`config.mk`:
```
export PLATFORM = asap7
export DESIGN_NAME = proc_trace_buffer
export DESIGN_NICKNAME = d
export VERILOG_FILES = /design/src/rtl/proc_trace_buffer_pkg.sv /design/src/rtl/proc_trace_buffer_mem.sv /design/src/rtl/proc_trace_buffer.sv
export SDC_FILE = /design/constraint.sdc
export NUM_CORES = 1
export LEC_CHECK = 0
export BUFFER_PORTS_ARGS = -buffer_cell BUFx2_ASAP7_75t_R
export CAP_MARGIN = 20
export CORE_UTILIZATION = 55
export CORNER = BC
export CTS_CLUSTER_SIZE = 14
export DETAILED_ROUTE_END_ITERATION = 12
export PLACE_DENSITY = 0.83
export SYNTH_ARGS = -nofsm -noshare
export SYNTH_HDL_FRONTEND = slang
export SYNTH_SLANG_ARGS = --single-unit
```
`constraint.sdc`:
```
# times in ps, capacitances in fF
create_clock -name Clk -period 770 [get_ports Clk]
set_input_delay 231 -clock Clk [delete_from_list [all_inputs] [get_ports Clk]]
set_output_delay 231 -clock Clk [all_outputs]
set_load 1 [all_outputs]
```
`src/rtl/proc_trace_buffer_pkg.sv`:
```
// Shared types and widths for the processor trace buffer: one trace record per
// executed instruction, packed as {PC, IR, ALU}.
package proc_trace_pkg;

    localparam int PC_W    = 7;
    localparam int IR_W    = 16;
    localparam int ALU_W   = 16;
    localparam int STATE_W = 4;
    localparam int TRACE_W = PC_W + IR_W + ALU_W;

    typedef struct packed {
        logic [PC_W-1:0]  pc;
        logic [IR_W-1:0]  ir;
        logic [ALU_W-1:0] alu;
    } trace_rec_t;

    function automatic trace_rec_t make_rec(input logic [PC_W-1:0]  pc,
                                            input logic [IR_W-1:0]  ir,
                                            input logic [ALU_W-1:0] alu);
        trace_rec_t rec;
        rec.pc  = pc;
        rec.ir  = ir;
        rec.alu = alu;
        return rec;
    endfunction

endpackage

```
`src/rtl/proc_trace_buffer_mem.sv`:
```
// Trace record storage: register array with one synchronous write port and one
// asynchronous read port; contents are not reset.
module trace_mem
    import proc_trace_pkg::*;
#(
    parameter int unsigned DEPTH = 16,
    parameter int unsigned AW    = $clog2(DEPTH)
) (
    input  logic               clk_i,
    input  logic               we_i,
    input  logic [AW-1:0]      waddr_i,
    input  trace_rec_t         wdata_i,
    input  logic [AW-1:0]      raddr_i,
    output trace_rec_t         rdata_o
);

    trace_rec_t mem_q [DEPTH];

    // Storage write; only entries between rd_ptr and wr_ptr are ever observed.
    always_ff @(posedge clk_i) begin
        if (we_i) begin
            mem_q[waddr_i] <= wdata_i;
        end
    end

    assign rdata_o = mem_q[raddr_i];

endmodule

```
`src/rtl/proc_trace_buffer.sv`:
```
// Trace buffer top: detects entry into the capture state, logs {PC, IR, ALU} into a
// circular buffer and presents the oldest record on a first-word-fall-through read port.
module proc_trace_buffer
    import proc_trace_pkg::*;
#(
    parameter int unsigned        DEPTH        = 16,
    parameter logic [STATE_W-1:0] CAP_STATE    = 4'd1,
    parameter bit                 STOP_ON_FULL = 1'b1
) (
    input  logic                         Clk,
    input  logic                         Reset,
    input  logic                         Enable,
    input  logic                         Clear,
    input  logic [PC_W-1:0]              PC_In,
    input  logic [IR_W-1:0]              IR_In,
    input  logic [STATE_W-1:0]           State_In,
    input  logic [ALU_W-1:0]             ALU_In,
    input  logic                         Rd_Ready,
    output logic                         Rd_Valid,
    output logic [TRACE_W-1:0]           Rd_Data,
    output logic [$clog2(DEPTH+1)-1:0]   Count,
    output logic                         Empty,
    output logic                         Full,
    output logic                         Overflow
);

    localparam int unsigned AW = $clog2(DEPTH);
    localparam int unsigned CW = $clog2(DEPTH + 1);
    localparam logic [AW-1:0] PTR_ONE  = AW'(1);
    localparam logic [CW-1:0] CNT_ONE  = CW'(1);
    localparam logic [CW-1:0] CNT_FULL = CW'(DEPTH);

    logic [AW-1:0]      wr_ptr_q, wr_ptr_d;
    logic [AW-1:0]      rd_ptr_q, rd_ptr_d;
    logic [CW-1:0]      count_q, count_d;
    logic               ovf_q, ovf_d;
    logic [STATE_W-1:0] prev_state_q;

    logic       cap_s;
    logic       pop_s;
    logic       full_s;
    logic       empty_s;
    logic       we_s;
    trace_rec_t wdata_s;
    trace_rec_t rdata_s;

    assign full_s  = (count_q == CNT_FULL);
    assign empty_s = (count_q == {CW{1'b0}});
    assign cap_s   = Enable && (State_In == CAP_STATE) && (prev_state_q != CAP_STATE);
    assign pop_s   = !empty_s && Rd_Ready;
    assign wdata_s = make_rec(PC_In, IR_In, ALU_In);

    // Next-state logic: Clear beats everything; a full buffer either drops or overwrites.
    always_comb begin
        wr_ptr_d = wr_ptr_q;
        rd_ptr_d = rd_ptr_q;
        count_d  = count_q;
        ovf_d    = ovf_q;
        we_s     = 1'b0;
        if (Clear) begin
            wr_ptr_d = {AW{1'b0}};
            rd_ptr_d = {AW{1'b0}};
            count_d  = {CW{1'b0}};
            ovf_d    = 1'b0;
        end else begin
            if (cap_s && (!full_s || pop_s)) begin
                we_s     = 1'b1;
                wr_ptr_d = wr_ptr_q + PTR_ONE;
            end else if (cap_s) begin
                // Full with no pop: in overwrite mode the oldest record is retired.
                ovf_d = 1'b1;
                if (STOP_ON_FULL) begin
                    we_s = 1'b0;
                end else begin
                    we_s     = 1'b1;
                    wr_ptr_d = wr_ptr_q + PTR_ONE;
                    rd_ptr_d = rd_ptr_q + PTR_ONE;
                end
            end else begin
                we_s = 1'b0;
            end

            if (pop_s) begin
                rd_ptr_d = rd_ptr_q + PTR_ONE;
            end else begin
                rd_ptr_d = rd_ptr_d;
            end

            if (cap_s && !full_s && !pop_s) begin
                count_d = count_q + CNT_ONE;
            end else if (pop_s && !cap_s) begin
                count_d = count_q - CNT_ONE;
            end else begin
                count_d = count_q;
            end
        end
    end

    // State registers; prev_state tracks the processor FSM regardless of Enable.
    always_ff @(posedge Clk or posedge Reset) begin
        if (Reset) begin
            wr_ptr_q     <= {AW{1'b0}};
            rd_ptr_q     <= {AW{1'b0}};
            count_q      <= {CW{1'b0}};
            ovf_q        <= 1'b0;
            prev_state_q <= {STATE_W{1'b0}};
        end else begin
            wr_ptr_q     <= wr_ptr_d;
            rd_ptr_q     <= rd_ptr_d;
            count_q      <= count_d;
            ovf_q        <= ovf_d;
            prev_state_q <= State_In;
        end
    end

    trace_mem #(
        .DEPTH (DEPTH),
        .AW    (AW)
    ) u_mem (
        .clk_i   (Clk),
        .we_i    (we_s),
        .waddr_i (wr_ptr_q),
        .wdata_i (wdata_s),
        .raddr_i (rd_ptr_q),
        .rdata_o (rdata_s)
    );

    assign Rd_Valid = !empty_s;
    assign Rd_Data  = rdata_s;
    assign Count    = count_q;
    assign Empty    = empty_s;
    assign Full     = full_s;
    assign Overflow = ovf_q;

endmodule
```
**Word level (Yosys, flattened, before mapping)**

Memory sizes are Yosys's and may differ from the RTL's.
Cells that the tools add are included.

- Equality and inequality tests: 4
- Add/sub/neg operators: 4
- Reduce and logical (&&, ||, !) cells: 18
- Multiplexer cells: 14

Operators with widths:

| cell | count |
|---|---|
| 4-bit 2-to-1 mux | 4 |
| 5-bit 2-to-1 mux | 3 |
| 4-bit by 1-bit adder with 4-bit output, second input constant | 2 |
| 1-bit logical AND | 7 |
| 1-bit 2-to-1 mux | 7 |
| 2-bit nonzero test | 3 |
| 5-bit by 1-bit adder with 5-bit output, second input constant | 1 |
| 5-bit == test, second input constant | 1 |
| 5-bit logical NOT | 1 |
| 5-bit by 1-bit subtractor with 5-bit output, second input constant | 1 |
| 4-bit by 1-bit == test with 1-bit output, second input constant | 1 |
| 1-bit logical NOT | 4 |
| 4-bit by 1-bit inequality test with 1-bit output, second input constant | 1 |
| 3-bit nonzero test | 1 |
| 2-bit inequality test, second input constant | 1 |
| 2-bit AND reduction | 1 |
| 1-bit logical OR | 1 |

- Input bits: 48
- Output and inout port bits: 48
- Logic and storage cells: 46
- Memories kept: 1
- Memory bits (writable): 624
- Flip-flop bits (word level): 18

Memories:

| memory | depth | width | read ports | clocked after memory_dff | wr ports | line | text |
|---|---|---|---|---|---|---|---|
| u_mem.mem_q | 16 | 39 | 1 | 0 | 1 | proc_trace_buffer_mem.sv:17 | `trace_rec_t mem_q [DEPTH];` |

**Longest topological paths before layout**

Gate-level depths: netlist of run 1.

- Depth after elaboration: 9
- Mapped depth: 10
- Mapped depth without buffers: 10

**Hierarchy**

A second synthesis of run 1 with hierarchy kept.

- Cells, all modules: 3364
- Area total of the unflattened synthesis: 430.547 sq um

Modules (own cells, without submodules):

| module | times used | seq. area each (sq um) | area an instance (sq um) | cells an instance |
|---|---|---|---|---|
| trace_mem | 1 | 181.958 | 415.063 | 3252 |
| proc_trace_buffer | 1 | 6.823 | 15.484 | 112 |

**Worst setup path after synthesis of run 1**

No wires, ideal clock.

- Path type: input port to flip-flop
- Start: input Enable
- End: register count_q[3], in the netlist Count[3]
- Slack: 318.5 ps
- Setup time: 14.9 ps
- Buffers on the path: 0
- Data arrival time: 436.6 ps
- Stages on the path: 9
- Data required time: 755.1 ps
- Cells stage by stage: INVx1 OR5x1 AOI211x1 INVx4 FAx1 FAx1 XNOR2x2 OR3x1 AND3x1

- Word-level cells in the longest chain between the ends: 6
- Elaborated cells between the ends (all ways): 9
- Those cells by class: 2 x mux; 7 x reduce/logical

RTL lines:

| item | line | text |
|---|---|---|
| from (decl) | proc_trace_buffer.sv:12 | `input logic Enable,` |
| 1-bit logical AND (*) (2 in series) | proc_trace_buffer.sv:49 | `assign cap_s = Enable && (State_In == CAP_STATE) && (prev_state_q != CAP_STATE);` |
| 1-bit logical AND (2 in series) | proc_trace_buffer.sv:89 | `if (cap_s && !full_s && !pop_s) begin` |
| 5-bit 2-to-1 mux | proc_trace_buffer.sv:89 |  |
| 5-bit 2-to-1 mux | proc_trace_buffer.sv:60 | `if (Clear) begin` |
| to (signal assigned) | proc_trace_buffer.sv:104 | `count_q <= {CW{1'b0}};` |
| to (signal assigned) | proc_trace_buffer.sv:110 | `count_q <= count_d;` |
| to (decl) | proc_trace_buffer.sv:35 | `logic [CW-1:0] count_q, count_d;` |

Mark *: on every way between the ends. The rest lies on a longest branch, timed or not.
A chain may end at the register's enable or synchronous reset.

**Worst setup path in the final report of run 1**

- Start: register rd_ptr_q[0]
- End: output Rd_Data[26]

- Word-level cells in the longest chain between the ends: 1

RTL lines:

| item | line | text |
|---|---|---|
| from (decl) | proc_trace_buffer.sv:34 | `logic [AW-1:0] rd_ptr_q, rd_ptr_d;` |
| from (signal assigned) | proc_trace_buffer.sv:103 | `rd_ptr_q <= {AW{1'b0}};` |
| from (signal assigned) | proc_trace_buffer.sv:109 | `rd_ptr_q <= rd_ptr_d;` |
| memory read 16 x 39 bit | n/a |  |
| to (decl) | proc_trace_buffer.sv:20 | `output logic [TRACE_W-1:0] Rd_Data,` |

Every way passes these cells.

==> results of run 1 <==
[per-layer routing]
layer	up-vias	GRT usage
M7	-	0
M6	0	0
M5	2	0.01894
M4	165	0.02059
M3	1434	0.2216
M2	16020	0.2550
M1	11220	-
[power by group through the flow]
| stage | logic, W | clock network, W | registers [W] |
|---|---|---|---|
| final | 0.000893 | 0.00107 | 0.00134 |
| after global routing | 0.000933 | 0.00111 | 0.00134 |
| after CTS | 0.000891 | 0.00107 | 0.00134 |
| after detailed placement | 0.000889 | 0 | 0.00137 |
| after global placement | 0.000891 | 0 | 0.00137 |
| after floorplan | 0.000782 | 0 | 0.00137 |
[synth_stat cells, drive strengths merged, types with 4 or more instances]
master	n	area share
INV	335	0.033
OR3	91	0.018
OR2	6	0.0012
NOR2	42	0.0082
BUF	316	0.065
DFFASRHQN	18	0.015
AO21	158	0.031
OA21	663	0.15
AND2	7	0.0015
NAND2	900	0.18
XNOR2	4	0.0014
OAI21	6	0.0016
OR4	15	0.0034
DFFHQN	624	0.41
AND3	46	0.0090
OA211	274	0.072
[area by class of cell]
type	count	area (µm²)
Inverter	335	14.80
Multi-Input combinational cell	2222	213.5
Tie cell	18	0.7873
Fill cell	3962	350.7
Clock inverter	2	0.5249
Timing Repair Buffer	136	12.09
Tap cell	263	7.669
Clock buffer	57	16.36
Sequential cell	642	188.8
[state kept, by name (all words and copies together) (netlist names)]
register	count
Count	5
Overflow	1
prev_state_q	4
rd_ptr_q	4
u_mem.mem_q	624
wr_ptr_q	4
[worst max-delay path, cell delays in order (launching register included)]
cell and delay [ps]:
DFFASRHQNx1 90, BUFx6f 41, OA211x2 56, OA21x2 18, AO21x1 16, AO21x1 19, BUFx2 16
[through the flow]
step,cell area [µm²],utilization,total power (W),instances,hold WS (ps)
after CTS,454.2,0.5640,0.003300,3673,40.52
after floorplan,446.4,-,0.002147,3533,38.63
after global routing,454.5,0.5645,0.003379,3675,43.28
after detailed placement,437.3,0.5431,0.002264,3614,40.29
final,454.5,0.5645,0.003297,3675,41.22
after global placement,437.0,0.5427,0.002265,3613,39.94
[cell families after synthesis]
| kind of cell | Yosys count | share of synthesized area |
|---|---|---|
| AO/OA/AOI/OAI | 1105 | 0.2574 |
| flip-flops | 642 | 0.4236 |
| AND/OR/NAND/NOR | 1111 | 0.2189 |
| other | 1 | 0.00009814 |
| adder cells (fa/ha/maj) | 2 | 0.0009160 |
| XOR/XNOR | 4 | 0.001439 |
| buffers and inverters | 651 | 0.09765 |
[path summary, 6_finish.rpt]
check | startpoint | end | slack (ps) | cells after the start
worst max-delay path | rd_ptr_q[0] | Rd_Data[26] | 137 | 6
worst min-delay path | Count[0] | Count[0] | 41 | 1
worst max register to register | Count[2] | u_mem.mem_q[7][12] | 389 | 7
worst min register to register | Count[0] | Count[0] | 41 | 1
max in group asynchronous | Reset | rd_ptr_q[1] | 564 | 2
min in group asynchronous | Reset | Count[0] | 180 | 2
==> flow_metrics.py, run 1 <==
metrics = {
    "placement": {
        "hpwl_mm": 4.719,
        "gp_congestion": 0.5395,
        "placement.io_buffers": 95,
        "dp_slack_ps": 214.3,
    },
    "sta": {
        "worstMarginPinSlew_ps": 308.9,
        "post-route-min-period_ps": 633.3,
        "rsz0062_at_grt": "no",
        "setup_violations": 0,
        "fin_tns_setup_ps": 0,
        "min_period_over_period": 0.8225,
        "fmax_mhz": 1579,
        "relSlewSlack": 0.03457,
        "hold_viol": 0,
        "finalMaxSlewViolations": 0,
        "setup_slack_ps": 136.7,
        "finClkSkew_ps": 8.023,
    },
    "synthesis": {
        "ys_seq_area_frac": 0.4236,
        "yosysWarnings": 1,
        "ys.flop_type": "DFFHQNx1",
        "netlist_instances": 3516,
        "yosys.cell_types.count": 31,
        "async_flop_share": 0.02804,
        "synth_area_um2": 445.7,
        "synth.avg_cell_area_um2": 0.1268,
        "ys_ff_latch": 642,
    },
    "hold_path": {
        "hp-class": "reg2reg",
    },
    "floorplanning": {
        "coreArea_um2": 805.3,
        "die_y_um": 30.47,
        "die_x_um": 30.47,
        "initial_utilization": 0.5535,
        "dieArea_um2": 928.2,
        "num_rows": 105,
        "ios": 96,
    },
    "detailed_routing": {
        "vias": 28840,
        "drt-pass1-iter-count": 4,
        "wl_m2_mm": 3.253,
        "route.m3.wl_mm": 4.069,
        "wl_per_cell_um": 2.263,
        "vias_per_cell": 7.848,
        "wirelength_mm": 8.315,
        "drc_errors": 0,
        "route.m4.wl_um": 787,
        "dr.first_iter.drc_count": 553,
        "drt.antenna.violating_nets": 0,
    },
    "cts": {
        "root_buffer": "BUFx8",
        "insertion_delay_ps": 77,
        "htreeDepth": 2,
        "cts_setup_buffers": 0,
        "cts.path.max_buffers": 3,
        "cts_buffers": 51,
        "cts.clk_slew.worst_paths_ps": 11,
        "cts_tree": "done",
        "cts_hold_buf": 0,
        "ctsResizeCount": 0,
        "clkSinkCount": 642,
    },
    "setup_path": {
        "crit_fanout": 77,
        "end_kind": "primary output",
        "crit_path_start_kind": "register",
        "required_ps": 539,
        "cp.arrival_ps": 402,
        "critPathKind": "reg2out",
    },
    "finish": {
        "mostFrequentLayoutCell": "NAND2x1",
        "insertedDiodeCount": 0,
        "nNetsFinal": 3456,
        "layout_common_cells": "900 x NAND2x1, 663 x OA21x2, 624 x DFFHQNx1, 331 x INVx1, 274 x OA211x2",
        "drive_gt1_frac": 0.3423,
        "flow.area_growth_from_synthesis_pct": 1.982,
    },
    "power": {
        "leakagePower_nw": 328.5,
        "clkPwrFrac": 0.324,
        "power.share.sequential": 0.405,
        "internal-power_w": 0.002353,
        "ir_worst_vdd_mv": 2.836,
        "powerDensity_nw_per_um2": 7253,
        "switchingPower_w": 0.0009433,
        "p_comb_frac": 0.271,
        "switching_share": 0.2861,
    },
    "global_routing": {
        "grtUsageTotal": 0.1064,
        "grt-ovfl-total": 0,
        "grt_pass1_wl_mm": 13.04,
        "first_global_vias": 25720,
        "grt_max_degree": 159,
    },
    "run": {
        "max_cap_viol_count": 0,
    },
    "outcome": {
        "outcome": "complete, no violations",
    },
}
No activity file was read; power rests on OpenSTA's default activity.
==> run 2, diff against run 1 <==
PLACE_DENSITY = 0.86   (was 0.83)
clock period = 544 ps   (was 770 ps; I/O delays follow)
==> run 2 against run 1 <==
  * Hold slack worse by 0.69 ps
  * Core utilization is 0.31 points higher
  * Global-route usage is 0.13 points higher
  * Sequential share of layout area is 0.23 points lower
  * Wire length rose by 1.6%
  * Clock-buffer cell count did not move
  * Combinational power up 42%
  * Largest cell class unchanged
  * Clock power rose by 42%
  * Via count up 1.1%
  * Critical path type unchanged
  * Flip-flop and latch count stayed put
  * Non-clock buffer count rose by 31
==> flow_metrics.py, run 2 (synthesized netlist as in run 1, its figures left out) <==
metrics = {
    "outcome": {
        "outcome": "complete, no violations",
    },
    "power": {
        "powerDensity_nw_per_um2": 10220,
        "ir_worst_vdd_mv": 4.309,
        "clkPwrFrac": 0.325,
        "switchingPower_w": 0.001342,
        "leakagePower_nw": 333.0,
        "power.share.sequential": 0.404,
        "internal-power_w": 0.003328,
        "switching_share": 0.2873,
        "p_comb_frac": 0.272,
    },
    "floorplanning": {
        "coreArea_um2": 805.3,
        "dieArea_um2": 928.2,
        "num_rows": 105,
        "ios": 96,
        "die_y_um": 30.47,
        "initial_utilization": 0.5535,
        "die_x_um": 30.47,
    },
    "cts": {
        "cts.clk_slew.worst_paths_ps": 11,
        "cts_tree": "done",
        "cts_buffers": 51,
        "cts.path.max_buffers": 3,
        "clkSinkCount": 642,
        "cts_hold_buf": 0,
        "insertion_delay_ps": 79,
        "root_buffer": "BUFx8",
        "htreeDepth": 2,
        "cts_setup_buffers": 0,
        "ctsResizeCount": 0,
    },
    "detailed_routing": {
        "drc_errors": 0,
        "route.m3.wl_mm": 4.108,
        "route.m4.wl_um": 929,
        "vias": 29150,
        "wirelength_mm": 8.451,
        "dr.first_iter.drc_count": 615,
        "wl_m2_mm": 3.252,
        "wl_per_cell_um": 2.280,
        "drt-pass1-iter-count": 4,
        "drt.antenna.violating_nets": 0,
        "vias_per_cell": 7.866,
    },
    "finish": {
        "mostFrequentLayoutCell": "NAND2x1",
        "final_core_util": 0.5676,
        "drive_gt1_frac": 0.3482,
        "nNetsFinal": 3487,
        "insertedDiodeCount": 0,
        "multi_input_area_um2": 213.5,
        "largest_reg_flops": 624,
        "flow.area_growth_from_synthesis_pct": 2.552,
        "nFillCells": 3932,
        "seq_area_um2": 188.8,
        "largest_register": "u_mem.mem_q",
        "layout_common_cells": "900 x NAND2x1, 663 x OA21x2, 624 x DFFHQNx1, 331 x INVx1, 274 x OA211x2",
    },
    "setup_path": {
        "crit_buf_inv": 2,
        "end_kind": "primary output",
        "crit_fanout": 92,
        "crit_path_start_kind": "register",
        "path_cells": "BUFx6f > OA211x2 > OR3x1 > AND3x1 > AO21x1 > BUFx2",
        "critPathKind": "reg2out",
        "required_ps": 381,
        "slowest_delay_ps": 68,
        "crit_family": "compound AO/OA/AOI/OAI gates",
        "crit_cells": 6,
        "rr_worst_depth": 7,
        "cp.arrival_ps": 352,
        "cp_slowest_cell": "OA211x2",
    },
    "global_routing": {
        "grt-ovfl-total": 0,
        "grtUsageTotal": 0.1077,
        "grt_max_degree": 93,
        "grt_pass1_wl_mm": 13.28,
        "first_global_vias": 26230,
    },
    "sta": {
        "setup_violations": 0,
        "rsz0062_at_grt": "no",
        "min_period_over_period": 0.9468,
        "fmax_mhz": 1942,
        "finClkSkew_ps": 9.379,
        "relSlewSlack": 0.3665,
        "worstMarginPinSlew_ps": 202.7,
        "finalMaxSlewViolations": 0,
        "post-route-min-period_ps": 515.1,
        "hold_viol": 0,
        "fin_tns_setup_ps": 0,
    },
    "placement": {
        "hpwl_mm": 5.071,
        "placement.io_buffers": 95,
        "gp_congestion": 0.5554,
    },
    "hold_path": {
        "hold_depth": 1,
        "hp-class": "reg2reg",
    },
    "run": {
        "max_cap_viol_count": 0,
    },
}
-- run 2: cell count changes in the layout (fill, tap and decap cells not counted) --
cell,previous run,this run
BUFx3,18,48
BUFx10,1,0
BUFx6f,21,24
BUFx16f,48,47
-- run 2: area by class of cell --
cell class              instances  area share
flip-flops and latches        642      0.4130
clock inverters                 2    0.001148
tie cells                      18    0.001723
clock buffers                  57     0.03579
multi-input cells            2222      0.4672
inverters                     335     0.03238
repair buffers                167     0.03199
well taps                     263     0.01678
-- run 2: path summary, 6_finish.rpt --
check                                 start                 end  slack, ps
max in group asynchronous             Reset         wr_ptr_q[2]        407
worst min-delay path               Count[0]            Count[0]         41
worst max-delay path            rd_ptr_q[1]         Rd_Data[23]         29
min in group asynchronous             Reset     prev_state_q[3]        108
worst max register to register     Count[2]  u_mem.mem_q[5][21]        215
worst min register to register     Count[0]            Count[0]         41
-- run 2: stage by stage --
step | instance area (µm²) | power, W | setup WS (ps) | hold slack [ps] | instances
6_report | 457.1 | 0.004670 | 28.94 | 40.53 | 3706
3_3_place_gp | 440.2 | 0.003192 | 96.90 | 40.49 | 3647
5_1_grt | 457.1 | 0.004776 | 23.28 | 42.43 | 3706
4_1_cts | 457.1 | 0.004667 | 38.57 | 40.91 | 3706
2_1_floorplan | 446.4 | 0.003039 | 160.3 | 38.63 | 3533
3_5_place_dp | 440.2 | 0.003199 | 94.77 | 40.73 | 3647
-- run 2: metal layers --
metal,vias up,global-route usage,part of all wire
M1,11280,-,-
M2,16060,0.2665,0.38
M3,1654,0.2214,0.49
M6,0,0,0
M5,4,0.01592,0.019
M7,-,0,0
M4,149,0.01868,0.11
-- run 2: power groups by stage --
stage / clock, W / combinational (W) / sequential [W]
after floorplan: 0 / 0.00111 / 0.00193
after global placement: 0 / 0.00125 / 0.00194
after detailed placement: 0 / 0.00126 / 0.00194
after CTS: 0.00152 / 0.00126 / 0.00189
after global routing: 0.00157 / 0.00132 / 0.00189
final: 0.00152 / 0.00127 / 0.00188
==> run 3, diff against run 2 <==
HOLD_SLACK_MARGIN = 15.0   (was unset)
PLACE_DENSITY = 0.83   (was 0.86)
clock period = 630 ps   (was 544 ps; I/O delays follow)
==> run 3 against run 2 <==
  * First-iteration DRC count is 0.81% lower
  * Hold slack gained 0.22 ps
  * Global-route usage is 0.27 points lower
  * Total power is 13% lower
  * Critical path depth stayed put
  * Wire length is 2.1% lower
  * Setup slack worse by 22 ps
  * Sequential power fell by 13%
  * Register-to-register slack improved by 59 ps
==> flow_metrics.py, run 3 (synthesized netlist as in run 1, its figures left out) <==
metrics = {
    "detailed_routing": {
        "drt.antenna.violating_nets": 0,
        "wl_m2_mm": 3.189,
        "route.m3.wl_mm": 4.114,
        "dr.first_iter.drc_count": 610,
        "top_layer_used": "M5",
        "wl_per_cell_um": 2.239,
        "vias_per_cell": 7.788,
        "route.m4.wl_um": 800,
        "drt-pass1-iter-count": 4,
        "drc_errors": 0,
        "wirelength_mm": 8.274,
        "vias": 28780,
    },
    "floorplanning": {
        "initial_utilization": 0.5535,
        "die_x_um": 30.47,
        "dieArea_um2": 928.2,
        "num_rows": 105,
        "coreArea_um2": 805.3,
        "die_y_um": 30.47,
        "ios": 96,
    },
    "setup_path": {
        "crit_buf_inv": 2,
        "path_cells": "BUFx24 > OA211x2 > OA21x2 > AO21x1 > AO21x1 > BUFx2",
        "slowest_delay_ps": 96,
        "crit_family": "compound AO/OA/AOI/OAI gates",
        "cpMostUsedCell": "AO21x1",
        "crit_path_start_kind": "register",
        "cp_slowest_cell": "DFFASRHQNx1",
        "cp.arrival_ps": 434,
        "crit_fanout": 98,
        "required_ps": 441,
        "end_kind": "primary output",
        "critPathKind": "reg2out",
    },
    "power": {
        "internal-power_w": 0.002899,
        "p_comb_frac": 0.277,
        "clkPwrFrac": 0.320,
        "powerDensity_nw_per_um2": 8869,
        "switching_share": 0.2845,
        "switchingPower_w": 0.001153,
        "ir_worst_vdd_mv": 4.254,
        "power_w": 0.004053,
        "power.share.sequential": 0.403,
        "leakagePower_nw": 333.1,
    },
    "finish": {
        "layout_common_cells": "900 x NAND2x1, 663 x OA21x2, 624 x DFFHQNx1, 331 x INVx1, 274 x OA211x2",
        "final_core_util": 0.5675,
        "insertedDiodeCount": 0,
        "multi_input_area_um2": 213.5,
        "largest_register": "u_mem.mem_q",
        "drive_gt1_frac": 0.3462,
        "nNetsFinal": 3478,
        "seq_area_um2": 188.8,
        "nFillCells": 3958,
        "mostFrequentLayoutCell": "NAND2x1",
        "flow.area_growth_from_synthesis_pct": 2.525,
        "instances_no_fill": 3695,
        "largest_reg_flops": 624,
    },
    "global_routing": {
        "first_global_vias": 25300,
        "grt-ovfl-total": 0,
        "grt_pass1_wl_mm": 12.90,
        "grt_max_degree": 159,
        "grtUsageTotal": 0.1050,
    },
    "sta": {
        "fmax_mhz": 1606,
        "worstMarginPinSlew_ps": 255.1,
        "setup_violations": 0,
        "finalMaxSlewViolations": 0,
        "rsz0062_at_grt": "no",
        "hold_viol": 0,
        "min_period_over_period": 0.9884,
        "fin_tns_setup_ps": 0,
        "finClkSkew_ps": 10.92,
        "hold_ws_ps": 40.75,
        "relSlewSlack": 0.2030,
        "post-route-min-period_ps": 622.7,
    },
    "cts": {
        "htreeDepth": 2,
        "root_buffer": "BUFx8",
        "cts_buffers": 51,
        "cts_tree": "done",
        "clkSinkCount": 642,
        "cts_hold_buf": 0,
        "cts_setup_buffers": 0,
        "ctsResizeCount": 0,
        "cts.clk_slew.worst_paths_ps": 11,
        "cts.path.max_buffers": 3,
        "insertion_delay_ps": 79,
    },
    "placement": {
        "gp_congestion": 0.5529,
        "hpwl_mm": 4.978,
        "dp.cells": 3638,
        "placement.io_buffers": 95,
    },
    "hold_path": {
        "hp-class": "reg2reg",
    },
    "run": {
        "max_cap_viol_count": 0,
    },
    "outcome": {
        "outcome": "complete, no violations",
    },
}
==> run 3: metrics by stage <==
step | setup WS, ps | area [µm²]
floorplan | 220.5 | 446.4
global placement | 149.8 | 440.2
detailed placement | 134.2 | 440.2
CTS | 64.64 | 457.0
global route | 32.31 | 457.0
finish | 7.339 | 457.0
==> run 3: final timing paths <==
| kind | from | endpoint | slack [ps] | depth (start not counted) |
|---|---|---|---|---|
| worst min-delay path | Count[0] | Count[0] | 41 | 1 |
| worst max register to register | Count[2] | u_mem.mem_q[8][27] | 274 | 7 |
| worst max-delay path | rd_ptr_q[0] | Rd_Data[34] | 7 | 6 |
| worst min register to register | Count[0] | Count[0] | 41 | 1 |
| min in group asynchronous | Reset | prev_state_q[3] | 136 | 2 |
| max in group asynchronous | Reset | wr_ptr_q[3] | 471 | 2 |
==> run 3: area by class of cell <==
type / instances / share of cell area
timing repair buffer: 158 / 0.03207
inverter: 335 / 0.03239
clock buffer: 55 / 0.03548
clock inverter: 2 / 0.001149
tie: 18 / 0.001723
tap: 263 / 0.01678
sequential: 642 / 0.4131
multi-input combinational: 2222 / 0.4673
==> run 3: power by group through the flow <==
| stage | logic [W] | registers [W] | clock network, W |
|---|---|---|---|
| floorplan | 0.000955 | 0.00167 | 0 |
| global placement | 0.00111 | 0.00168 | 0 |
| detailed placement | 0.00111 | 0.00168 | 0 |
| CTS | 0.00112 | 0.00163 | 0.00130 |
| global route | 0.00117 | 0.00163 | 0.00135 |
| finish | 0.00112 | 0.00163 | 0.00130 |
==> run 3: layer usage <==
layer,global-route usage,vias up
M6,0,0
M5,0.01635,0
M2,0.2514,15920
M7,0,-
M1,-,11260
M4,0.02042,145
M3,0.2203,1453
